## src/rtl/ddr_traffic_gen_if.sv

```systemverilog
// Command/read-data channel between the traffic generator and the DDR
// controller command port.
interface ddr_traffic_gen_if #(
  parameter int unsigned DATA_W = 8,
  parameter int unsigned ADDR_W = 10
);
  logic              cmd_valid;
  logic              cmd_ready;
  logic              cmd_we;
  logic [ADDR_W-1:0] cmd_addr;
  logic [DATA_W-1:0] wr_data;
  logic              rd_valid;
  logic [DATA_W-1:0] rd_data;

  // Generator side
  modport master (
    output cmd_valid, cmd_we, cmd_addr, wr_data,
    input  cmd_ready, rd_valid, rd_data
  );

  // Controller side
  modport slave (
    input  cmd_valid, cmd_we, cmd_addr, wr_data,
    output cmd_ready, rd_valid, rd_data
  );
endinterface

```

## src/rtl/ddr_traffic_gen.sv

```systemverilog
// Write/read-back memory self-test: one start pulse writes NUM_WORDS patterned
// words from base_addr, reads each back (one read outstanding) and reports
// pass/fail, saturating error count and first failing address.
// Optional read timeout is enabled by defining TGEN_TIMEOUT_EN.
module ddr_traffic_gen #(
  parameter int unsigned DATA_W    = 8,
  parameter int unsigned ADDR_W    = 10,
  parameter int unsigned NUM_WORDS = 16,
  parameter int unsigned ERR_W     = 8,
  parameter int unsigned TIMEOUT   = 255
) (
  input  logic                clk,
  input  logic                RESET_SM,
  input  logic                start,
  input  logic [DATA_W-1:0]   seed,
  input  logic [1:0]          mode,
  input  logic [ADDR_W-1:0]   base_addr,
  ddr_traffic_gen_if.master   cmd,
  output logic                busy,
  output logic                done,
  output logic                pass,
  output logic [ERR_W-1:0]    err_count,
  output logic [ADDR_W-1:0]   first_err_addr,
  output logic                timeout_flag
);

  localparam int unsigned IDX_W = $clog2(NUM_WORDS + 1);

  // Reject parameter sets the index/timer logic cannot represent
  if (NUM_WORDS < 1 || NUM_WORDS > (2 ** ADDR_W) || TIMEOUT < 1) begin : g_param_check
    $error("ddr_traffic_gen: unsupported parameter values");
  end

  typedef enum logic [2:0] {IDLE, WRITE, READ, WAIT_RD, DONE} state_t;

  state_t            state;
  logic [IDX_W-1:0]  idx;
  logic [DATA_W-1:0] seed_q;
  logic [1:0]        mode_q;
  logic [ADDR_W-1:0] base_q;

  // Pattern word for index i under the latched mode/seed
  function automatic logic [DATA_W-1:0] pat(input logic [1:0] m,
                                            input logic [DATA_W-1:0] s,
                                            input logic [IDX_W-1:0] i);
    case (m)
      2'b00:   pat = s;
      2'b01:   pat = s + DATA_W'(i);
      2'b10:   pat = DATA_W'(1) << (32'(i) % DATA_W);
      default: pat = i[0] ? ~s : s;
    endcase
  endfunction

  logic [IDX_W-1:0]  idx_nxt_c;
  logic              last_c;
  logic [DATA_W-1:0] exp_c;
  logic [DATA_W-1:0] wr_nxt_c;
  logic [ADDR_W-1:0] addr_nxt_c;
  logic              start_go_c;
  logic              tmo_hit_c;
  logic              word_done_c;
  logic              word_err_c;

  // Next-index payload and read-back compare terms
  assign idx_nxt_c   = idx + IDX_W'(1);
  assign last_c      = (idx == IDX_W'(NUM_WORDS - 1));
  assign exp_c       = pat(mode_q, seed_q, idx);
  assign wr_nxt_c    = pat(mode_q, seed_q, idx_nxt_c);
  assign addr_nxt_c  = base_q + ADDR_W'(idx_nxt_c);
  assign start_go_c  = start && (state == IDLE || state == DONE);
  assign word_done_c = (state == WAIT_RD) && (cmd.rd_valid || tmo_hit_c);
  assign word_err_c  = (cmd.rd_valid && (cmd.rd_data != exp_c)) || tmo_hit_c;

`ifdef TGEN_TIMEOUT_EN
  localparam int unsigned TMO_W = $clog2(TIMEOUT + 1);
  logic [TMO_W-1:0] tmo_cnt;

  // Expiry on the TIMEOUT-th waiting cycle; a strobe in that cycle wins
  assign tmo_hit_c = (state == WAIT_RD) && !cmd.rd_valid &&
                     (tmo_cnt == TMO_W'(TIMEOUT - 1));

  // Cycles spent in WAIT_RD without read data
  always_ff @(posedge clk or posedge RESET_SM) begin
    if (RESET_SM)
      tmo_cnt <= '0;
    else if (state != WAIT_RD || cmd.rd_valid || tmo_hit_c)
      tmo_cnt <= '0;
    else
      tmo_cnt <= tmo_cnt + TMO_W'(1);
  end

  // Sticky timeout indication, cleared by a new run
  always_ff @(posedge clk or posedge RESET_SM) begin
    if (RESET_SM)
      timeout_flag <= 1'b0;
    else if (start_go_c)
      timeout_flag <= 1'b0;
    else if (tmo_hit_c)
      timeout_flag <= 1'b1;
  end
`else
  assign tmo_hit_c    = 1'b0;
  assign timeout_flag = 1'b0;
`endif

  // Run sequencer with registered command and status outputs
  always_ff @(posedge clk or posedge RESET_SM) begin
    if (RESET_SM) begin
      state          <= IDLE;
      idx            <= '0;
      seed_q         <= '0;
      mode_q         <= '0;
      base_q         <= '0;
      cmd.cmd_valid  <= 1'b0;
      cmd.cmd_we     <= 1'b0;
      cmd.cmd_addr   <= '0;
      cmd.wr_data    <= '0;
      busy           <= 1'b0;
      done           <= 1'b0;
      pass           <= 1'b0;
      err_count      <= '0;
      first_err_addr <= '0;
    end else begin
      case (state)
        IDLE, DONE: begin
          if (start) begin
            state          <= WRITE;
            idx            <= '0;
            seed_q         <= seed;
            mode_q         <= mode;
            base_q         <= base_addr;
            cmd.cmd_valid  <= 1'b1;
            cmd.cmd_we     <= 1'b1;
            cmd.cmd_addr   <= base_addr;
            cmd.wr_data    <= pat(mode, seed, IDX_W'(0));
            busy           <= 1'b1;
            done           <= 1'b0;
            pass           <= 1'b0;
            err_count      <= '0;
            first_err_addr <= '0;
          end
        end
        WRITE: begin
          if (cmd.cmd_ready) begin
            if (last_c) begin
              idx          <= '0;
              state        <= READ;
              cmd.cmd_we   <= 1'b0;
              cmd.cmd_addr <= base_q;
            end else begin
              idx          <= idx_nxt_c;
              cmd.cmd_addr <= addr_nxt_c;
              cmd.wr_data  <= wr_nxt_c;
            end
          end
        end
        READ: begin
          if (cmd.cmd_ready) begin
            cmd.cmd_valid <= 1'b0;
            state         <= WAIT_RD;
          end
        end
        WAIT_RD: begin
          if (word_done_c) begin
            if (word_err_c) begin
              if (err_count != '1)
                err_count <= err_count + ERR_W'(1);
              if (err_count == '0)
                first_err_addr <= cmd.cmd_addr;
            end
            if (last_c) begin
              state <= DONE;
              busy  <= 1'b0;
              done  <= 1'b1;
              pass  <= !word_err_c && (err_count == '0);
            end else begin
              idx           <= idx_nxt_c;
              cmd.cmd_addr  <= addr_nxt_c;
              cmd.cmd_valid <= 1'b1;
              state         <= READ;
            end
          end
        end
        default: state <= IDLE;
      endcase
    end
  end

endmodule

```

## src/flat_wrapper.sv

```systemverilog
// flat-port wrapper written by rule: the top's interface ports become plain ports
module ddr_traffic_gen_flat 
#(
  parameter int unsigned DATA_W    = 8,
  parameter int unsigned ADDR_W    = 10,
  parameter int unsigned NUM_WORDS = 16,
  parameter int unsigned ERR_W     = 8,
  parameter int unsigned TIMEOUT   = 255
)
  (clk, RESET_SM, start, seed, mode, base_addr, busy, done, pass, err_count, first_err_addr, timeout_flag, cmd_cmd_valid, cmd_cmd_we, cmd_cmd_addr, cmd_wr_data, cmd_cmd_ready, cmd_rd_valid, cmd_rd_data);
  ddr_traffic_gen_if #(.DATA_W(DATA_W), .ADDR_W(ADDR_W)) cmd_i ();
  input  logic clk;
  input  logic RESET_SM;
  input  logic start;
  input  logic [DATA_W-1:0] seed;
  input  logic [1:0] mode;
  input  logic [ADDR_W-1:0] base_addr;
  output logic busy;
  output logic done;
  output logic pass;
  output logic [ERR_W-1:0] err_count;
  output logic [ADDR_W-1:0] first_err_addr;
  output logic timeout_flag;
  output wire logic [$bits(cmd_i.cmd_valid)-1:0] cmd_cmd_valid;
  output wire logic [$bits(cmd_i.cmd_we)-1:0] cmd_cmd_we;
  output wire logic [$bits(cmd_i.cmd_addr)-1:0] cmd_cmd_addr;
  output wire logic [$bits(cmd_i.wr_data)-1:0] cmd_wr_data;
  input wire logic [$bits(cmd_i.cmd_ready)-1:0] cmd_cmd_ready;
  input wire logic [$bits(cmd_i.rd_valid)-1:0] cmd_rd_valid;
  input wire logic [$bits(cmd_i.rd_data)-1:0] cmd_rd_data;
  assign cmd_cmd_valid = cmd_i.cmd_valid;
  assign cmd_cmd_we = cmd_i.cmd_we;
  assign cmd_cmd_addr = cmd_i.cmd_addr;
  assign cmd_wr_data = cmd_i.wr_data;
  assign cmd_i.cmd_ready = cmd_cmd_ready;
  assign cmd_i.rd_valid = cmd_rd_valid;
  assign cmd_i.rd_data = cmd_rd_data;
  ddr_traffic_gen #(.DATA_W(DATA_W), .ADDR_W(ADDR_W), .NUM_WORDS(NUM_WORDS), .ERR_W(ERR_W), .TIMEOUT(TIMEOUT)) u_core (.clk(clk), .RESET_SM(RESET_SM), .start(start), .seed(seed), .mode(mode), .base_addr(base_addr), .cmd(cmd_i), .busy(busy), .done(done), .pass(pass), .err_count(err_count), .first_err_addr(first_err_addr), .timeout_flag(timeout_flag));
endmodule
```

## config.mk

```make
export PLATFORM = asap7
export DESIGN_NAME = ddr_traffic_gen_flat
export DESIGN_NICKNAME = d
export VERILOG_FILES = /design/src/rtl/ddr_traffic_gen_if.sv /design/src/rtl/ddr_traffic_gen.sv /design/src/flat_wrapper.sv
export SDC_FILE = /design/constraint.sdc
export NUM_CORES = 1
export LEC_CHECK = 0
export ABC_AREA = 1
export ABC_CLOCK_PERIOD_IN_PS = 365
export BUFFER_PORTS_ARGS = -buffer_cell BUFx4_ASAP7_75t_R
export CORE_UTILIZATION = 55
export CORNER = BC
export CTS_CLUSTER_DIAMETER = 40
export DETAILED_ROUTE_END_ITERATION = 10
export PLACE_DENSITY = 0.77
export SLEW_MARGIN = 20
export SYNTH_ARGS = -nofsm -noshare
export SYNTH_HDL_FRONTEND = slang
export SYNTH_SLANG_ARGS = --single-unit
```

## constraint.sdc

```tcl
# times in ps, capacitances in fF
create_clock -name clk -period 365 [get_ports clk]
set_input_delay 73 -clock clk [delete_from_list [all_inputs] [get_ports clk]]
set_output_delay 73 -clock clk [all_outputs]
set_load 1 [all_outputs]
```

## asap7_excerpts/config.mk

```make
# From asap7/config.mk (excerpt)
# A value set with ?= is a default, which the design's own settings replace.
export DONT_USE_CELLS          = *x1p*_ASAP7* *xp*_ASAP7*
export DONT_USE_CELLS          += SDF* ICG*
export IO_PLACER_H             ?= M4
export IO_PLACER_V             ?= M5
export MIN_ROUTING_LAYER       ?= M2
export MIN_CLK_ROUTING_LAYER   ?= M4
export MAX_ROUTING_LAYER       ?= M7
```

## asap7_excerpts/tech.lef

```lef
# From asap7/lef/asap7_tech_1x_201209.lef (excerpt)
LAYER M2
  TYPE ROUTING ;
  DIRECTION HORIZONTAL ;
  WIDTH 0.018 ;
  PITCH 0.045 0.036 ;
END M2
LAYER M3
  TYPE ROUTING ;
  DIRECTION VERTICAL ;
  PITCH 0.036 ;
  WIDTH 0.018 ;
END M3
LAYER M4
  TYPE ROUTING ;
  DIRECTION HORIZONTAL ;
  PITCH 0.048 ;
  WIDTH 0.024 ;
END M4
LAYER M5
  TYPE ROUTING ;
  DIRECTION VERTICAL ;
  PITCH 0.048 ;
  WIDTH 0.024 ;
END M5
LAYER M6
  TYPE ROUTING ;
  DIRECTION HORIZONTAL ;
  PITCH 0.064 ;
  WIDTH 0.032 ;
END M6
LAYER M7
  TYPE ROUTING ;
  DIRECTION VERTICAL ;
  PITCH 0.064 ;
  WIDTH 0.032 ;
  TYPE ROUTING ;
  DIRECTION VERTICAL ;
END M7
# From asap7/lef/asap7sc7p5t_28_R_1x_220121a.lef (excerpt)
SITE asap7sc7p5t
  CLASS CORE ;
  SIZE 0.054 BY 0.270 ;
END asap7sc7p5t
```

## asap7_excerpts/setRC.tcl

```tcl
# From asap7/setRC.tcl (excerpt)
# kohm/um and fF/um, for estimates until the routed wires are extracted.
set_layer_rc -layer M2 -resistance 4.62311E-02 -capacitance 1.84542E-01
set_layer_rc -layer M3 -resistance 3.63251E-02 -capacitance 1.53955E-01
set_layer_rc -layer M4 -resistance 2.03083E-02 -capacitance 1.89434E-01
set_layer_rc -layer M5 -resistance 1.93005E-02 -capacitance 1.71593E-01
set_layer_rc -layer M6 -resistance 1.18619E-02 -capacitance 1.76146E-01
set_layer_rc -layer M7 -resistance 1.25311E-02 -capacitance 1.47030E-01
set_wire_rc -signal -resistance 3.23151E-02 -capacitance 1.73323E-01
set_wire_rc -clock -resistance 5.13971E-02 -capacitance 1.44549E-01
```

## asap7_excerpts/cells.lib

```liberty
/* Excerpt of the cell library that the flow read, with its values unchanged. Cells: for some kinds
   of gate, the type with the most instances after synthesis of run 1. Some cells of the worst setup
   path after layout of run 1 are included. Delay tables are given for some arcs of that path, cut
   to the rows and columns near its slews and loads. Of an arc's conditions, only those that set its
   delay on the path are kept. The other tables are samples, cut to their first index points. Units
   and nominal conditions, the same in each file, are given once. Other cells, attributes and tables
   are omitted. */
/* asap7/lib/NLDM/asap7sc7p5t_AO_RVT_FF_nldm_211120.lib.gz */
library (asap7sc7p5t_AO_RVT_FF_nldm_211120) {
  delay_model : table_lookup;
  capacitive_load_unit (1,ff);
  leakage_power_unit : "1pW";
  time_unit : "1ps";
  voltage_unit : "1V";
  input_threshold_pct_fall : 50;
  input_threshold_pct_rise : 50;
  nom_temperature : 0;
  nom_voltage : 0.77;
  output_threshold_pct_fall : 50;
  output_threshold_pct_rise : 50;
  slew_lower_threshold_pct_fall : 10;
  slew_lower_threshold_pct_rise : 10;
  slew_upper_threshold_pct_fall : 90;
  slew_upper_threshold_pct_rise : 90;
  operating_conditions (PVT_0P77V_0C) {
    process : 1;
    temperature : 0;
    voltage : 0.77;
  }
  lu_table_template (delay_template_7x7_x1) {
    variable_1 : input_net_transition;
    variable_2 : total_output_net_capacitance;
  }
  cell (AO21x1_ASAP7_75t_R) {
    area : 0.08748;
    leakage_power () {
      value : 82.0151;
    }
    pin (Y) {
      direction : output;
      function : "(A1 * A2) + (B)";
    }
    pin (A1) {
      direction : input;
      capacitance : 0.620008;
    }
    pin (A2) {
      direction : input;
      capacitance : 0.634173;
    }
    pin (B) {
      direction : input;
      capacitance : 0.634463;
    }
  }
  cell (AO22x1_ASAP7_75t_R) {
    area : 0.13122;
    pin (Y) {
      direction : output;
      function : "(A1 * A2) + (B1 * B2)";
      timing () {
        related_pin : "B1";
        timing_sense : positive_unate;
        timing_type : combinational;
        when : "(!A1 * A2 * B2)";
        cell_fall (delay_template_7x7_x1) {
          index_1 ("5, 10, 20");
          index_2 ("0.72, 1.44");
          values ( \
            "17.9028, 20.2715", \
            "19.3033, 21.6672", \
            "22.463, 24.8038" \
          );
        }
      }
    }
    pin (A1) {
      direction : input;
      capacitance : 0.415121;
    }
    pin (A2) {
      direction : input;
      capacitance : 0.451093;
    }
    pin (B1) {
      direction : input;
      capacitance : 0.439486;
    }
    pin (B2) {
      direction : input;
      capacitance : 0.466129;
    }
  }
}
/* asap7/lib/NLDM/asap7sc7p5t_INVBUF_RVT_FF_nldm_220122.lib.gz */
library (asap7sc7p5t_INVBUF_RVT_FF_nldm_211120) {
  lu_table_template (delay_template_7x7_x1) {
    variable_1 : input_net_transition;
    variable_2 : total_output_net_capacitance;
  }
  cell (INVx1_ASAP7_75t_R) {
    area : 0.04374;
    leakage_power () {
      value : 32.6162;
    }
    pin (Y) {
      direction : output;
      function : "!A";
    }
    pin (A) {
      direction : input;
      capacitance : 0.683716;
    }
  }
  cell (INVx2_ASAP7_75t_R) {
    area : 0.05832;
    pin (Y) {
      direction : output;
      function : "!A";
      timing () {
        related_pin : "A";
        timing_sense : negative_unate;
        timing_type : combinational;
        cell_rise (delay_template_7x7_x1) {
          index_1 ("20, 40, 80");
          index_2 ("1.44, 2.88, 5.76");
          values ( \
            "8.25895, 11.2629, 15.8389", \
            "10.978, 14.9511, 21.1601", \
            "14.7425, 20.1642, 28.4331" \
          );
        }
      }
    }
    pin (A) {
      direction : input;
      capacitance : 1.32045;
    }
  }
}
/* asap7/lib/NLDM/asap7sc7p5t_OA_RVT_FF_nldm_211120.lib.gz */
library (asap7sc7p5t_OA_RVT_FF_nldm_211120) {
  lu_table_template (delay_template_7x7_x1) {
    variable_1 : input_net_transition;
    variable_2 : total_output_net_capacitance;
  }
  cell (OA21x2_ASAP7_75t_R) {
    area : 0.10206;
    pin (Y) {
      direction : output;
      function : "(A1 * B) + (A2 * B)";
      timing () {
        related_pin : "B";
        timing_sense : positive_unate;
        timing_type : combinational;
        when : "(A1 * A2)";
        cell_fall (delay_template_7x7_x1) {
          index_1 ("5, 10");
          index_2 ("1.44, 2.88, 5.76");
          values ( \
            "12.4677, 14.5516, 18.2006", \
            "14.1352, 16.1933, 19.8461" \
          );
        }
      }
    }
    pin (A1) {
      direction : input;
      capacitance : 0.618357;
    }
    pin (A2) {
      direction : input;
      capacitance : 0.64849;
    }
    pin (B) {
      direction : input;
      capacitance : 0.636321;
    }
  }
}
/* asap7/lib/NLDM/asap7sc7p5t_SIMPLE_RVT_FF_nldm_211120.lib.gz */
library (asap7sc7p5t_SIMPLE_RVT_FF_nldm_250407) {
  lu_table_template (delay_template_7x7) {
    variable_1 : input_net_transition;
    variable_2 : total_output_net_capacitance;
  }
  power_lut_template (power_template_7x7) {
    variable_1 : input_transition_time;
    variable_2 : total_output_net_capacitance;
  }
  cell (AND3x1_ASAP7_75t_R) {
    area : 0.08748;
    pin (Y) {
      direction : output;
      function : "(A * B * C)";
      timing () {
        related_pin : "C";
        timing_sense : positive_unate;
        timing_type : combinational;
        cell_fall (delay_template_7x7) {
          index_1 ("40, 80, 160");
          index_2 ("0.72, 1.44");
          values ( \
            "20.0091, 22.0642", \
            "25.5281, 27.711", \
            "33.1798, 35.5966" \
          );
        }
      }
    }
    pin (A) {
      direction : input;
      capacitance : 0.653322;
    }
    pin (B) {
      direction : input;
      capacitance : 0.612447;
    }
    pin (C) {
      direction : input;
      capacitance : 0.645417;
    }
  }
  cell (NAND2x1_ASAP7_75t_R) {
    area : 0.08748;
    pin (Y) {
      direction : output;
      function : "(!A) + (!B)";
      timing () {
        related_pin : "B";
        timing_sense : negative_unate;
        timing_type : combinational;
        cell_fall (delay_template_7x7) {
          index_1 ("5, 10, 20");
          index_2 ("2.88, 5.76");
          values ( \
            "9.56679, 15.401", \
            "11.0664, 16.9149", \
            "13.8238, 19.9753" \
          );
        }
      }
    }
    pin (A) {
      direction : input;
      capacitance : 1.07898;
    }
    pin (B) {
      direction : input;
      capacitance : 1.08055;
    }
  }
  cell (NOR2x1_ASAP7_75t_R) {
    area : 0.08748;
    cell_leakage_power : 45.8729;
    leakage_power () {
      value : 45.8729;
    }
    pin (Y) {
      direction : output;
      function : "(!A * !B)";
      internal_power () {
        related_pin : "B";
        rise_power (power_template_7x7) {
          index_1 ("5, 10");
          index_2 ("0.72, 1.44");
          values ( \
            "0.582777, 0.596245", \
            "0.567803, 0.578972" \
          );
        }
      }
    }
    pin (A) {
      direction : input;
      capacitance : 1.08944;
    }
    pin (B) {
      direction : input;
      capacitance : 1.10419;
    }
  }
  cell (OR5x1_ASAP7_75t_R) {
    area : 0.11664;
    pin (Y) {
      direction : output;
      function : "(A) + (B) + (C) + (D) + (E)";
      timing () {
        related_pin : "B";
        timing_sense : positive_unate;
        timing_type : combinational;
        cell_fall (delay_template_7x7) {
          index_1 ("5, 10");
          index_2 ("0.72, 1.44, 2.88");
          values ( \
            "27.619, 30.7983, 35.9428", \
            "28.5754, 31.7457, 36.8997" \
          );
        }
      }
    }
    pin (A) {
      direction : input;
      capacitance : 0.56734;
    }
    pin (B) {
      direction : input;
      capacitance : 0.522478;
    }
    pin (C) {
      direction : input;
      capacitance : 0.520474;
    }
    pin (D) {
      direction : input;
      capacitance : 0.52088;
    }
    pin (E) {
      direction : input;
      capacitance : 0.561649;
    }
  }
}
/* asap7/lib/NLDM/asap7sc7p5t_SEQ_RVT_FF_nldm_220123.lib */
library (asap7sc7p5t_SEQ_RVT_FF_nldm_220123) {
  power_lut_template (passive_power_template_7x1) {
    variable_1 : input_transition_time;
  }
  cell (DFFASRHQNx1_ASAP7_75t_R) {
    area : 0.37908;
    leakage_power () {
      value : 190.671;
    }
    pin (QN) {
      direction : output;
      function : "IQN";
    }
    pin (CLK) {
      direction : input;
      capacitance : 0.503152;
      internal_power () {
        when : "(!D * !RESETN * !SETN * !QN)";
        rise_power (passive_power_template_7x1) {
          index_1 ("5, 10, 20");
          values ( \
            "0.3345, 0.32966, 0.324972" \
          );
        }
      }
    }
    pin (D) {
      direction : input;
      capacitance : 0.623429;
    }
    pin (RESETN) {
      direction : input;
      capacitance : 0.802909;
    }
    pin (SETN) {
      direction : input;
      capacitance : 1.16446;
    }
    ff (IQN,IQNN) {
      clear : "!SETN";
      clocked_on : "CLK";
      next_state : "!D";
      preset : "!RESETN";
    }
  }
}
```

# [Yosys cells after proc, flatten, opt, wreduce, memory -nomap -nowiden]
# Cells that the tools add are included.
[totals] reg_bits=69 in_bits=33 out_inout_bits=42 wordCells=119
[classes] add_sub_neg=5 n_eq_ne=21 shifts=2 n_mux=55 n_bitwise=1 reduce_logical=21
[ops] operator="$mux W10" count=9
[ops] operator="$mux W8" count=10
[ops] operator="$pmux W8 S3" count=2
[ops] operator="$pmux W8 S2" count=2
[ops] operator="$pmux W10 S3" count=1
[ops] operator="$mux W5" count=5
[ops] operator="$reduce_and A5 Y1" count=5
[ops] operator="$pmux W10 S2" count=1
[ops] operator="$mux W3" count=6
[ops] operator="$add A8 B5 Y8" count=2
[ops] operator="$ne A2 B2 Y1 const B" count=8
[ops] operator="$shl A1 B3 Y8 const A" count=2
[ops] operator="$pmux W5 S3" count=1
[ops] operator="$mux W1" count=12
[ops] operator="$pmux W3 S4" count=1
[ops] operator="$reduce_and A4 Y1" count=3
[ops] operator="$add A10 B5 Y10" count=1
[ops] operator="$add A8 B1 Y8 const B" count=1
[ops] operator="$logic_not A8 Y1" count=1
[ops] operator="$ne A8 B8 Y1" count=1
[ops] operator="$ne A8 B8 Y1 const B" count=1
[ops] operator="$not A8 Y8" count=1
[ops] operator="$pmux W1 S2" count=4
[ops] operator="$eq A3 B2 Y1 const B" count=2
[ops] operator="16 further kinds" count=23

# [Longest topological paths before layout]
# Gate-level depths: netlist of run 1.
[logic_depth] ltp_word=10 depth_mapped=18 depth_no_buf=15

# [Worst setup path before layout of run 1]
# Ideal clock, no wire load.
[synth_timing] kind="reg2reg" from="register u_core.idx[1]" to="register, netlist name u_core.cmd.wr_data[7]" setup_time_ps=5.6 t_arrival_ps=304.9 required_time_ps=359.4 slack_ps=54.5 stages_incl_launch_ff=14 n_path_buf=0 period_less_slack_ps=310.5 cell_sequence="DFFASRHQNx1 INVx2 NOR2x1 INVx1 NAND2x1 AO32x1 FAx1 MAJx2 FAx1 AND3x1 OA21x2 OA21x2 OR5x1 AO22x1"
[synth_between] elab_chain_len=6 elab_cells_between_ends=10 cone_classes="add/sub (2); eq/ne (2); shift (1); mux (4); reduce/logical (1)"
[synth_rtl] item="start: declaration" line="ddr_traffic_gen.sv:37" text="logic [IDX_W-1:0] idx;"
[synth_rtl] item="start signal: assignment" line="ddr_traffic_gen.sv:151" text="idx <= idx_nxt_c;"
[synth_rtl] item="start signal: assignment" line="ddr_traffic_gen.sv:177" text="idx <= idx_nxt_c;"
[synth_rtl] item="$add A5 B1 Y5" line="ddr_traffic_gen.sv:65" text="assign idx_nxt_c = idx + IDX_W'(1);"
[synth_rtl] item="$add A8 B5 Y8 or $shl A1 B3 Y8 (tied branches)" line="ddr_traffic_gen.sv:48, ddr_traffic_gen.sv:49"
[synth_rtl] item="$pmux W8 S3" line="ddr_traffic_gen.sv:46" text="case (m)"
[synth_rtl] item="$mux W8" line="ddr_traffic_gen.sv:145" text="if (last_c) begin"
[synth_rtl] item="$mux W8" line="ddr_traffic_gen.sv:144" text="if (cmd.cmd_ready) begin"
[synth_rtl] item="$pmux W8 S2" line="ddr_traffic_gen.sv:124" text="case (state)"
# Parallel ways exist; a longest one is shown, timed or not. The select of a mux whose other input is x is not followed.
# A chain may end at the register's enable or synchronous reset.

# [Worst setup path after layout of run 1]
[layout_timing] from="register u_core.idx[1]" to="register, netlist name u_core.cmd.wr_data[7]"
[layout_between] elab_chain_len=6 elab_cells_between_ends=10 cone_classes="add/sub (2); eq/ne (2); shift (1); mux (4); reduce/logical (1)"
[layout_rtl] item="$add A5 B1 Y5" line="ddr_traffic_gen.sv:65"
[layout_rtl] item="$add A8 B5 Y8 or $shl A1 B3 Y8 (tied branches)" line="ddr_traffic_gen.sv:48, ddr_traffic_gen.sv:49"
[layout_rtl] item="$pmux W8 S3" line="ddr_traffic_gen.sv:46"
[layout_rtl] item="$mux W8" line="ddr_traffic_gen.sv:145"
[layout_rtl] item="$mux W8" line="ddr_traffic_gen.sv:144"
[layout_rtl] item="$pmux W8 S2" line="ddr_traffic_gen.sv:124"
# Parallel ways exist; a longest one is shown, timed or not. The select of a mux whose other input is x is not followed.

# [Cells and area after synthesis of run 1, for the excerpt's cell types]
[synth_cells_by_type] lib_cell="INVx1" count=110 area_um2=4.811
[synth_cells_by_type] lib_cell="NOR2x1" count=88 area_um2=7.698
[synth_cells_by_type] lib_cell="DFFASRHQNx1" count=69 area_um2=26.157
[synth_cells_by_type] lib_cell="AO21x1" count=63 area_um2=5.511
[synth_cells_by_type] lib_cell="AND3x1" count=40 area_um2=3.499
[synth_cells_by_type] lib_cell="NAND2x1" count=38 area_um2=3.324
[synth_cells_by_type] lib_cell="OA21x2" count=20 area_um2=2.041
[synth_cells_by_type] lib_cell="INVx2" count=9 area_um2=0.525
[synth_cells_by_type] lib_cell="AO22x1" count=5 area_um2=0.656
[synth_cells_by_type] lib_cell="OR5x1" count=3 area_um2=0.350
[synth_cells_by_type] lib_cell="other types (36)" count=218 area_um2=29.539
[synth_cells_by_type] lib_cell="all cells" count=663 area_um2=84.112

# [Slew, load and delay along the final worst setup path of run 1]
# Loads are pin plus wire capacitance. Wire resistance can move a delay away from a plain table lookup.
[layout_launch] kind="reg2reg" launch_clock_arrival_ps=47.0
[layout_path_arcs] lib_cell="DFFASRHQNx1" pins="CLK -> QN" edges="rise -> fall" wire_delay_in_ps=0.0 input_transition_ps=17.6 output_load_fF=5.74 arc_delay_ps=59.6
[layout_path_arcs] lib_cell="INVx2" pins="A -> Y" edges="fall -> rise" wire_delay_in_ps=0.6 input_transition_ps=41.5 output_load_fF=5.44 arc_delay_ps=20.4
[layout_path_arcs] lib_cell="NOR2x1" pins="B -> Y" edges="rise -> fall" wire_delay_in_ps=0.4 input_transition_ps=26.5 output_load_fF=3.30 arc_delay_ps=18.0
[layout_path_arcs] lib_cell="INVx1" pins="A -> Y" edges="fall -> rise" wire_delay_in_ps=0.2 input_transition_ps=28.8 output_load_fF=1.12 arc_delay_ps=11.7
[layout_path_arcs] lib_cell="NAND2x1" pins="B -> Y" edges="rise -> fall" wire_delay_in_ps=0.0 input_transition_ps=13.9 output_load_fF=3.91 arc_delay_ps=14.0
[layout_path_arcs] lib_cell="AO32x1" pins="B2 -> Y" edges="fall -> fall" wire_delay_in_ps=0.1 input_transition_ps=24.0 output_load_fF=2.00 arc_delay_ps=30.7
[layout_path_arcs] lib_cell="FAx1" pins="CI -> CON" edges="fall -> rise" wire_delay_in_ps=0.2 input_transition_ps=15.2 output_load_fF=3.92 arc_delay_ps=33.3
[layout_path_arcs] lib_cell="MAJx2" pins="C -> Y" edges="rise -> rise" wire_delay_in_ps=0.5 input_transition_ps=62.3 output_load_fF=1.81 arc_delay_ps=26.0
[layout_path_arcs] lib_cell="FAx1" pins="CI -> CON" edges="rise -> fall" wire_delay_in_ps=0.2 input_transition_ps=11.3 output_load_fF=3.02 arc_delay_ps=22.3
[layout_path_arcs] lib_cell="AND3x1" pins="C -> Y" edges="fall -> fall" wire_delay_in_ps=0.2 input_transition_ps=42.9 output_load_fF=1.39 arc_delay_ps=22.3
[layout_path_arcs] lib_cell="OA21x2" pins="A1 -> Y" edges="fall -> fall" wire_delay_in_ps=0.1 input_transition_ps=10.2 output_load_fF=0.71 arc_delay_ps=16.8
[layout_path_arcs] lib_cell="OA21x2" pins="B -> Y" edges="fall -> fall" wire_delay_in_ps=0.1 input_transition_ps=6.9 output_load_fF=0.81 arc_delay_ps=12.2
[layout_path_arcs] lib_cell="OR5x1" pins="B -> Y" edges="fall -> fall" wire_delay_in_ps=0.1 input_transition_ps=7.6 output_load_fF=0.87 arc_delay_ps=28.7
[layout_path_arcs] lib_cell="AO22x1" pins="B1 -> Y" edges="fall -> fall" wire_delay_in_ps=0.1 input_transition_ps=12.4 output_load_fF=0.84 arc_delay_ps=20.4
[layout_capture] t_arrival_ps=386.4 required_time_ps=408.8 slack_ps=22.4

==> results of run 1 <==
## cell usage in the layout (no fill, tap or decap), drive strengths merged, types with 7 or more instances in the layout
cell,netlist,final
NOR2,100,100
XOR2,18,18
AOI21,36,36
BUF,33,102
NOR3,21,21
AO21,63,63
AND3,40,40
INV,121,125
NAND3,7,7
OAI21,21,21
TIEHI,1,69
NAND2,40,40
OA21,20,20
DFFASRHQN,69,69
AND2,17,17
## per-stage QoR
stage / util / instances
5_1_grt: 0.649 / 894
3_3_place_gp: 0.638 / 879
3_5_place_dp: 0.638 / 879
2_1_floorplan: - / 731
6_report: 0.649 / 894
4_1_cts: 0.649 / 894
## power groups by stage
stage               combinational, mW  clock (mW)  sequential (mW)
finish                           1.90       0.213            0.634
floorplan                        1.68           0            0.574
detailed placement               1.90           0            0.641
global placement                 1.87           0            0.638
global route                     1.99       0.222            0.643
CTS                              1.90       0.214            0.633
## sequential cells by signal (all words and copies together) (netlist names)
signal                 flops
u_core.cmd.cmd_addr       10
u_core.state               3
u_core.mode_q              2
u_core.cmd.wr_data         8
u_core.idx                 5
u_core.first_err_addr     10
u_core.pass                1
u_core.base_q             10
u_core.done                1
u_core.cmd.cmd_valid       1
u_core.seed_q              8
u_core.err_count           8
u_core.busy                1
u_core.cmd.cmd_we          1
## layout make-up
class	count	area, µm²
timing repair buffer	91	9.08
clock inverter	4	0.350
tap	90	2.62
inverter	121	5.50
clock buffer	11	1.39
sequential	69	26.2
multi-input combinational	438	49.0
fill	848	52.5
tie	70	3.06
## cell families after synthesis
logic type	after synthesis
buffers and inverters	154
flip-flops	69
adder cells (fa/ha/maj)	9
AND/OR/NAND/NOR	237
AO/OA/AOI/OAI	168
other	2
XOR/XNOR	24
## routing by layer
| metal | global-route usage | vias up | wire (µm) |
|---|---|---|---|
| M7 | 0 | - | 0 |
| M6 | 0 | 0 | 0 |
| M5 | 0.0333 | 0 | 55 |
| M4 | 0.0192 | 55 | 145 |
| M3 | 0.210 | 386 | 856 |
| M2 | 0.234 | 3263 | 624 |
| M1 | - | 2315 | - |
## worst max-delay path, stage by stage (launching register included)
cell and delay [ps]:
DFFASRHQNx1 60, INVx2 20, NOR2x1 18, INVx1 12
NAND2x1 14, AO32x1 31, FAx1 33, MAJx2 26
FAx1 22, AND3x1 22, OA21x2 17, OA21x2 12
OR5x1 29, AO22x1 20
## final timing paths
check                                               endpoint                         startpoint  slack (ps)  cells after the start
hold reg to reg            u_core.cmd.wr_data[1]$_DFFE_PP0P_  u_core.cmd.wr_data[1]$_DFFE_PP0P_          40                      1
max in group asynchronous       u_core.seed_q[6]$_DFFE_PP0P_                           RESET_SM         246                      3
setup reg to reg           u_core.cmd.wr_data[7]$_DFFE_PP0P_          u_core.idx[1]$_DFFE_PP0P_          22                     13
hold / removal             u_core.cmd.wr_data[1]$_DFFE_PP0P_  u_core.cmd.wr_data[1]$_DFFE_PP0P_          40                      1
setup / recovery           u_core.cmd.wr_data[7]$_DFFE_PP0P_          u_core.idx[1]$_DFFE_PP0P_          22                     13
min in group asynchronous    u_core.err_count[0]$_DFFE_PP0P_                           RESET_SM          65                      3
==> impl_metrics.env, run 1 <==
export IMPL_cts_max_level=3
export IMPL_synthSimpleGateAreaFrac=0.299
export IMPL_max_slew_worst_pin_slew_ps=187
export IMPL_hold_buffers=0
export IMPL_tritoncts="done"
export IMPL_cts_buffers=9
export IMPL_worstSetupPathType="flip-flop to flip-flop"
export IMPL_relSlewSlack=0.416
export IMPL_leakagePower_nw=50.5
export IMPL_path_max_fanout=5
export IMPL_place_worst_setup_slack_ps=29.3
export IMPL_ys_types=46
export IMPL_die_h_um=14.4
export IMPL_first_global_vias=5670
export IMPL_skew_ps=3.43
export IMPL_portBuffers=73
export IMPL_diodes=0
export IMPL_cts_setup_buffers=0
export IMPL_start_util=0.562
export IMPL_total_power_mw=2.75
export IMPL_hpwlAfterDp_um=1340
export IMPL_synth_cells=663
export IMPL_min_period_ps=343
export IMPL_ys_flop_type="DFFASRHQNx1"
export IMPL_drv_slew=0
export IMPL_synth_fa_ha_area_frac=0.0192
export IMPL_yosys_warnings=1
export IMPL_synth_xor_area_frac=0.0466
export IMPL_wl_per_cell_um=1.88
export IMPL_drc=0
export IMPL_rsz0062_at_grt="false"
export IMPL_avgViaCountPerCell=6.73
export IMPL_clkPwrFrac=0.077
export IMPL_area_delta_synth_final_pct=15.5
export IMPL_comb_power_share=0.692
export IMPL_dieArea_um2=206
export IMPL_max_cap_viol_count=0
export IMPL_cts_resized_gates=0
export IMPL_worstPathArrival_ps=386
export IMPL_clk_path_buf_depth=2
export IMPL_clk_latency_ps=47
export IMPL_fin_ws_ps=22.4
export IMPL_endpoint_kind="flip-flop"
export IMPL_status="finished clean"
export IMPL_p_seq_frac=0.231
export IMPL_grt_overflow_total=0
export IMPL_min_period_over_period=0.939
export IMPL_p_sw_mw=1.31
export IMPL_grt_max_degree=70
export IMPL_crit_path_start_kind="flip-flop"
export IMPL_grtUsageTotal=0.102
export IMPL_p_per_area_nw_per_um2=28300
export IMPL_synth_top_area_cell="DFFASRHQNx1"
export IMPL_dr_total_vias=6019
export IMPL_dpl_instance_area_um2=95.4
export IMPL_yosysMostFrequentCell="INVx1"
export IMPL_numClockSinks=69
export IMPL_path_clk_slew_ps=18
export IMPL_nets=839
export IMPL_synth_top_area_share=0.311
export IMPL_hold_path_class="flip-flop to flip-flop"
export IMPL_grt_pass1_wl_um=2750
export IMPL_stdcell_area_um2=97.1
export IMPL_fmax_mhz=2920
export IMPL_wirelength_um=1680
export IMPL_drt_initial_drc_count=133
export IMPL_setup_tns_ps=0
export IMPL_die_w_um=14.4
export IMPL_synth_seq_cells=69
export IMPL_synth_common_cells="INVx1, NOR2x1, DFFASRHQNx1"
export IMPL_yosysSeqAreaShare=0.311
export IMPL_syn_area_um2=84.1
export IMPL_rows=45
export IMPL_synthArstFlopShare=1.00
export IMPL_setup_violations=0
export IMPL_ir_drop_mv=5.31
export IMPL_critPathRequiredTime_ps=409
export IMPL_first_pass_iters=4
export IMPL_ant_nets=0
export IMPL_place_congestion=0.562
export IMPL_whs_ps=40.1
export IMPL_core_area_um2=150
export IMPL_syn_area_per_cell_um2=0.127
export IMPL_hold_violations=0
export IMPL_drive_above_1_share=0.257
export IMPL_cts_root_buf="BUFx4"
export IMPL_synth_area_top_cells="DFFASRHQNx1, NOR2x1, AO21x1"
export IMPL_io_pins=75
export IMPL_p_int_mw=1.44
export IMPL_synth_compound_area_frac=0.218
export IMPL_synth_comb_area_leader="simple AND/OR/NAND/NOR gates"
export IMPL_swShare=0.476
Note: power is estimated with default switching activity, not from simulation.
==> run 2: changes to the inputs <==
--- a/config.mk
+++ b/config.mk
@@ -5,14 +5,13 @@
 export SDC_FILE = /design/constraint.sdc
 export NUM_CORES = 1
 export LEC_CHECK = 0
-export ABC_AREA = 1
+export ABC_AREA = 0
 export ABC_CLOCK_PERIOD_IN_PS = 365
 export BUFFER_PORTS_ARGS = -buffer_cell BUFx4_ASAP7_75t_R
-export CORE_UTILIZATION = 55
+export CORE_UTILIZATION = 40
 export CORNER = BC
 export CTS_CLUSTER_DIAMETER = 40
 export DETAILED_ROUTE_END_ITERATION = 10
-export PLACE_DENSITY = 0.77
 export SLEW_MARGIN = 20
 export SYNTH_ARGS = -nofsm -noshare
 export SYNTH_HDL_FRONTEND = slang
==> impl_metrics.env, run 2 <==
export IMPL_ant_nets=0
export IMPL_relSlewSlack=0.705
export IMPL_wl_per_cell_um=2.16
export IMPL_hpwlAfterDp_um=1330
export IMPL_total_power_mw=2.17
export IMPL_mostFrequentLayoutCells="BUFx4, INVx1, DFFASRHQNx1, TIEHIx1, AO21x1"
export IMPL_clk_path_buf_depth=2
export IMPL_ys_types=44
export IMPL_avgViaCountPerCell=7.20
export IMPL_synth_top_area_share=0.350
export IMPL_critPathRequiredTime_ps=408
export IMPL_yosys_warnings=1
export IMPL_dieArea_um2=245
export IMPL_io_pins=75
export IMPL_synth_cells=570
export IMPL_synth_seq_cells=69
export IMPL_status="finished clean"
export IMPL_syn_area_um2=74.7
export IMPL_tritoncts="done"
export IMPL_synth_common_cells="INVx1, DFFASRHQNx1, AO21x1"
export IMPL_ys_flop_type="DFFASRHQNx1"
export IMPL_path_max_fanout=20
export IMPL_grt_overflow_total=0
export IMPL_portBuffers=73
export IMPL_min_period_ps=349
export IMPL_path_clk_slew_ps=16
export IMPL_cts_max_level=3
export IMPL_die_w_um=15.7
export IMPL_cts_setup_buffers=0
export IMPL_drv_slew=0
export IMPL_p_per_area_nw_per_um2=24500
export IMPL_clk_latency_ps=48
export IMPL_ir_drop_mv=5.35
export IMPL_worstSetupPathType="flip-flop to flip-flop"
export IMPL_cp_cell_sequence="INVx1 -> FAx1 -> MAJx2 -> OA211x2 -> OR3x1 -> AOI22x1 -> OR2x2 -> AND5x1 -> AND4x1 -> BUFx3 -> NOR2x2 -> AO32x1"
export IMPL_reg_largest_list="u_core.base_q x10, u_core.cmd.cmd_addr x10, u_core.first_err_addr x10"
export IMPL_cts_buffers=9
export IMPL_start_util=0.406
export IMPL_place_congestion=0.575
export IMPL_yosysMostFrequentCell="INVx1"
export IMPL_whs_ps=38.0
export IMPL_skew_ps=3.89
export IMPL_numClockSinks=69
export IMPL_cts_resized_gates=0
export IMPL_die_h_um=15.7
export IMPL_fmax_mhz=2860
export IMPL_synth_area_top_cells="DFFASRHQNx1, AO21x1, OA21x2"
export IMPL_cts_root_buf="BUFx4"
export IMPL_grtUsageTotal=0.0879
export IMPL_max_cap_viol_count=0
export IMPL_drc=0
export IMPL_area_delta_synth_final_pct=19.0
export IMPL_wirelength_um=1750
export IMPL_whs_path_depth=1
export IMPL_worst_path_max_delay_cell="DFFASRHQNx1"
export IMPL_grt_pass1_wl_um=2750
export IMPL_dr_total_vias=5820
export IMPL_r2r_cells=12
export IMPL_drt_initial_drc_count=173
export IMPL_hold_buffers=0
export IMPL_yosysSeqAreaShare=0.350
export IMPL_first_pass_iters=4
export IMPL_crit_path_start_kind="flip-flop"
export IMPL_diodes=0
export IMPL_worstPathArrival_ps=392
export IMPL_final_common_cell="BUFx4"
export IMPL_setup_tns_ps=0
export IMPL_min_period_over_period=0.957
export IMPL_critical_path_max_stage_delay_ps=44
export IMPL_n_fill_cell=976
export IMPL_rsz0062_at_grt="false"
export IMPL_grt_max_degree=70
export IMPL_hold_violations=0
export IMPL_hold_path_class="flip-flop to flip-flop"
export IMPL_drive_above_1_share=0.383
export IMPL_leakagePower_nw=50.2
export IMPL_synthArstFlopShare=1.00
export IMPL_nets=743
export IMPL_setup_violations=0
export IMPL_syn_area_per_cell_um2=0.131
export IMPL_max_slew_worst_pin_slew_ps=94.4
export IMPL_core_area_um2=184
export IMPL_endpoint_kind="flip-flop"
export IMPL_rows=50
export IMPL_synth_top_area_cell="DFFASRHQNx1"
export IMPL_first_global_vias=5306
run 2: cell types whose count changed in the layout (fill, tap and decap cells not counted), sizes merged, moves of 26 or more:
cell,delta
INV,-47
AOI21,-27
OA21,+26
OR3,+26
NOR2,-83
run 2: layout make-up:
class	instances	area (µm²)	share of cell area
Multi-Input combinational cell	384	41.7	0.470
Sequential cell	69	26.2	0.294
Timing Repair Buffer	94	9.81	0.110
Inverter	76	3.35	0.0377
Tie cell	70	3.06	0.0345
Tap cell	100	2.92	0.0328
Clock buffer	13	1.63	0.0184
Clock inverter	2	0.175	0.00197
run 2: path summary, 6_finish.rpt:
path | start | to | slack, ps
min in group asynchronous | RESET_SM | u_core.seed_q[4]$_DFFE_PP0P_ | 41
worst min-delay path | u_core.first_err_addr[2]$_DFFE_PP0P_ | u_core.first_err_addr[2]$_DFFE_PP0P_ | 38
max in group asynchronous | RESET_SM | u_core.err_count[6]$_DFFE_PP0P_ | 250
worst max-delay path | u_core.idx[1]$_DFFE_PP0P_ | u_core.err_count[5]$_DFFE_PP0P_ | 16
worst max register to register | u_core.idx[1]$_DFFE_PP0P_ | u_core.err_count[5]$_DFFE_PP0P_ | 16
worst min register to register | u_core.first_err_addr[2]$_DFFE_PP0P_ | u_core.first_err_addr[2]$_DFFE_PP0P_ | 38
run 2: kinds of logic after synthesis:
group | Yosys count | synth area share
AO/OA/AOI/OAI | 182 | 0.269
AND/OR/NAND/NOR | 156 | 0.189
buffers and inverters | 115 | 0.0902
flip-flops | 69 | 0.350
XOR/XNOR | 35 | 0.0754
adder cells (fa/ha/maj) | 11 | 0.0252
other | 2 | 0.00117
run 2: routing by layer:
metal / share of wire / global-route usage / wire length (µm) / vias to the layer above
M1: - / - / - / 2146
M2: 0.39 / 0.212 / 689 / 3240
M3: 0.48 / 0.172 / 837 / 382
M4: 0.10 / 0.0262 / 176 / 52
M5: 0.025 / 0.0181 / 44 / 0
M6: 0 / 0 / 0 / 0
M7: 0 / 0 / 0 / -
run 2: power breakdown:
part	leakage [nW]	total (mW)	switching, mW	internal [mW]
clock network	1.47	0.218	0.103	0.115
logic	41.0	1.47	0.658	0.811
registers	7.79	0.486	0.0994	0.387
total	50.2	2.17	0.861	1.31
run 2: per-stage QoR:
step                      std cells  worst slack [ps]  utilization  area (µm²)
after floorplan                 638             0.319            -        77.7
after global placement          791              27.8        0.470        86.4
after detailed placement        791              20.9        0.470        86.4
after CTS                       806              18.9        0.480        88.2
after global routing            808              7.84        0.484        88.9
final                           808              15.7        0.484        88.9
run 2: worst max-delay path, delay by kind of cell, from the launching register on:
| kind | cells | cell delay, ps |
|---|---|---|
| AOI/OAI and AO/OA | 3 | 63 |
| adders and majority gates | 2 | 52 |
| and+or+nand+nor | 5 | 126 |
| DFF | 1 | 44 |
| buffers and inverters | 2 | 53 |
==> run 3: changes to the inputs <==
--- a/config.mk
+++ b/config.mk
@@ -6,7 +6,7 @@
 export NUM_CORES = 1
 export LEC_CHECK = 0
 export ABC_AREA = 0
-export ABC_CLOCK_PERIOD_IN_PS = 365
+export ABC_CLOCK_PERIOD_IN_PS = 422
 export BUFFER_PORTS_ARGS = -buffer_cell BUFx4_ASAP7_75t_R
 export CORE_UTILIZATION = 40
 export CORNER = BC
==> constraint.sdc (replaced) <==
# times in ps, capacitances in fF
create_clock -name clk -period 422 [get_ports clk]
set_input_delay 84.4 -clock clk [delete_from_list [all_inputs] [get_ports clk]]
set_output_delay 84.4 -clock clk [all_outputs]
set_load 1 [all_outputs]
==> impl_metrics.env, run 3 (same netlist as run 2, synthesis figures left out) <==
export IMPL_status="finished clean"
export IMPL_multi_input_area_um2=41.7
export IMPL_hold_buffers=0
export IMPL_min_period_ps=376
export IMPL_placed_cells=781
export IMPL_io_pins=75
export IMPL_tritoncts="done"
export IMPL_drt_initial_drc_count=131
export IMPL_grtUsageTotal=0.0868
export IMPL_cts_root_buf="BUFx4"
export IMPL_setup_violations=0
export IMPL_hpwlAfterDp_um=1310
export IMPL_skew_ps=3.00
export IMPL_crit_path_start_kind="flip-flop"
export IMPL_place_congestion=0.564
export IMPL_startpoint="u_core.seed_q[0]$_DFFE_PP0P_"
export IMPL_grt_overflow_total=0
export IMPL_hold_violations=0
export IMPL_first_pass_iters=4
export IMPL_first_global_vias=5323
export IMPL_ff_latch_area_um2=26.2
export IMPL_r2r_start="u_core.seed_q[0]$_DFFE_PP0P_"
export IMPL_numClockSinks=69
export IMPL_rows=50
export IMPL_clk_latency_ps=48
export IMPL_cts_buffers=9
export IMPL_n_fill_cell=1004
export IMPL_max_slew_worst_pin_slew_ps=231
export IMPL_drive_above_1_share=0.372
export IMPL_rsz0062_at_grt="false"
export IMPL_worstHoldStart="u_core.first_err_addr[7]$_DFFE_PP0P_"
export IMPL_drv_slew=0
export IMPL_setup_tns_ps=0
export IMPL_reg_largest_list="u_core.base_q x10, u_core.cmd.cmd_addr x10, u_core.first_err_addr x10"
export IMPL_grt_max_degree=70
export IMPL_final_common_cell="BUFx4"
export IMPL_endpoint_kind="flip-flop"
export IMPL_hold_path_class="flip-flop to flip-flop"
export IMPL_avgViaCountPerCell=7.08
export IMPL_die_w_um=15.7
export IMPL_path_clk_slew_ps=19
export IMPL_die_h_um=15.7
export IMPL_cts_resized_gates=0
export IMPL_path_max_fanout=11
export IMPL_ant_nets=0
export IMPL_worstPathArrival_ps=410
export IMPL_leakagePower_nw=48.5
export IMPL_dieArea_um2=245
export IMPL_cts_max_level=3
export IMPL_ir_drop_mv=4.06
export IMPL_min_period_over_period=0.891
export IMPL_dr_total_vias=5644
export IMPL_worstSetupPathType="flip-flop to flip-flop"
export IMPL_mostFrequentLayoutCells="BUFx4, INVx1, DFFASRHQNx1, TIEHIx1, AO21x1"
export IMPL_drc=0
export IMPL_area_delta_synth_final_pct=16.8
export IMPL_critPathRequiredTime_ps=456
export IMPL_diodes=0
export IMPL_wirelength_um=1750
export IMPL_nets=731
export IMPL_grt_pass1_wl_um=2730
export IMPL_start_util=0.406
export IMPL_relSlewSlack=0.279
export IMPL_core_area_um2=184
export IMPL_clk_path_buf_depth=2
export IMPL_final_cells=797
export IMPL_max_cap_viol_count=0
export IMPL_p_per_area_nw_per_um2=21300
export IMPL_wl_per_cell_um=2.20
export IMPL_cts_setup_buffers=0
export IMPL_portBuffers=73
export IMPL_fmax_mhz=2660
run 3: cell types whose count changed in the layout (fill, tap and decap cells not counted), sizes merged:
cell | before | now
INV | 78 | 81
BUF | 107 | 93
run 3: area by class of cell:
| class | instances | share of cell area |
|---|---|---|
| multi-input combinational | 384 | 0.478 |
| tap | 100 | 0.0334 |
| sequential | 69 | 0.300 |
| timing repair buffer | 82 | 0.0944 |
| clock buffer | 11 | 0.0152 |
| inverter | 76 | 0.0384 |
| clock inverter | 5 | 0.00552 |
| tie | 70 | 0.0351 |
run 3: routing by layer:
layer | track usage | vias to the layer above | routed length (µm) | part of all wire
M1 | - | 2122 | - | -
M2 | 0.207 | 3134 | 709 | 0.40
M3 | 0.168 | 333 | 832 | 0.47
M4 | 0.0274 | 53 | 157 | 0.090
M5 | 0.0218 | 2 | 52 | 0.030
M6 | 0 | 0 | 0 | 0
M7 | 0 | - | 0 | 0
run 3: path summary, 6_finish.rpt:
path | endpoint | slack [ps] | cells past startpoint
min reg2reg | u_core.first_err_addr[7]$_DFFE_PP0P_ | 38 | 1
max | u_core.first_err_addr[1]$_DFFE_PP0P_ | 46 | 12
min | u_core.first_err_addr[7]$_DFFE_PP0P_ | 38 | 1
min in group asynchronous | u_core.cmd.wr_data[7]$_DFFE_PP0P_ | 90 | 2
max reg2reg | u_core.first_err_addr[1]$_DFFE_PP0P_ | 46 | 12
max in group asynchronous | u_core.err_count[4]$_DFFE_PP0P_ | 283 | 2
run 3: where the power goes:
| group | switching (mW) | internal, mW |
|---|---|---|
| Clock | 0.0991 | 0.0860 |
| Sequential | 0.0957 | 0.335 |
| Combinational | 0.554 | 0.684 |
| Total | 0.749 | 1.10 |
run 3: worst max-delay path, cell delays in order, from the launching register on:
cell and delay [ps]:
DFFASRHQNx1 62, NOR2x1 17, FAx1 22, MAJx2 26, OA211x2 26, OR3x1 26, AOI22x1 11, OR2x2 16
AND5x1 30, AND4x1 50, BUFx3 32, NOR2x2 24, OAI21x1 15
run 3: stage by stage:
stage | util | power, mW | instance area, µm² | hold WS, ps | setup slack, ps
after detailed placement | 0.465 | 1.67 | 85.4 | 38.3 | 50.1
after CTS | 0.475 | 1.86 | 87.2 | 38.4 | 47.8
after floorplan | - | 1.52 | 77.6 | 36.9 | 48.5
final | 0.475 | 1.85 | 87.2 | 38.2 | 45.9
after global placement | 0.465 | 1.66 | 85.4 | 38.2 | 53.9
after global routing | 0.475 | 1.92 | 87.2 | 39.2 | 36.2
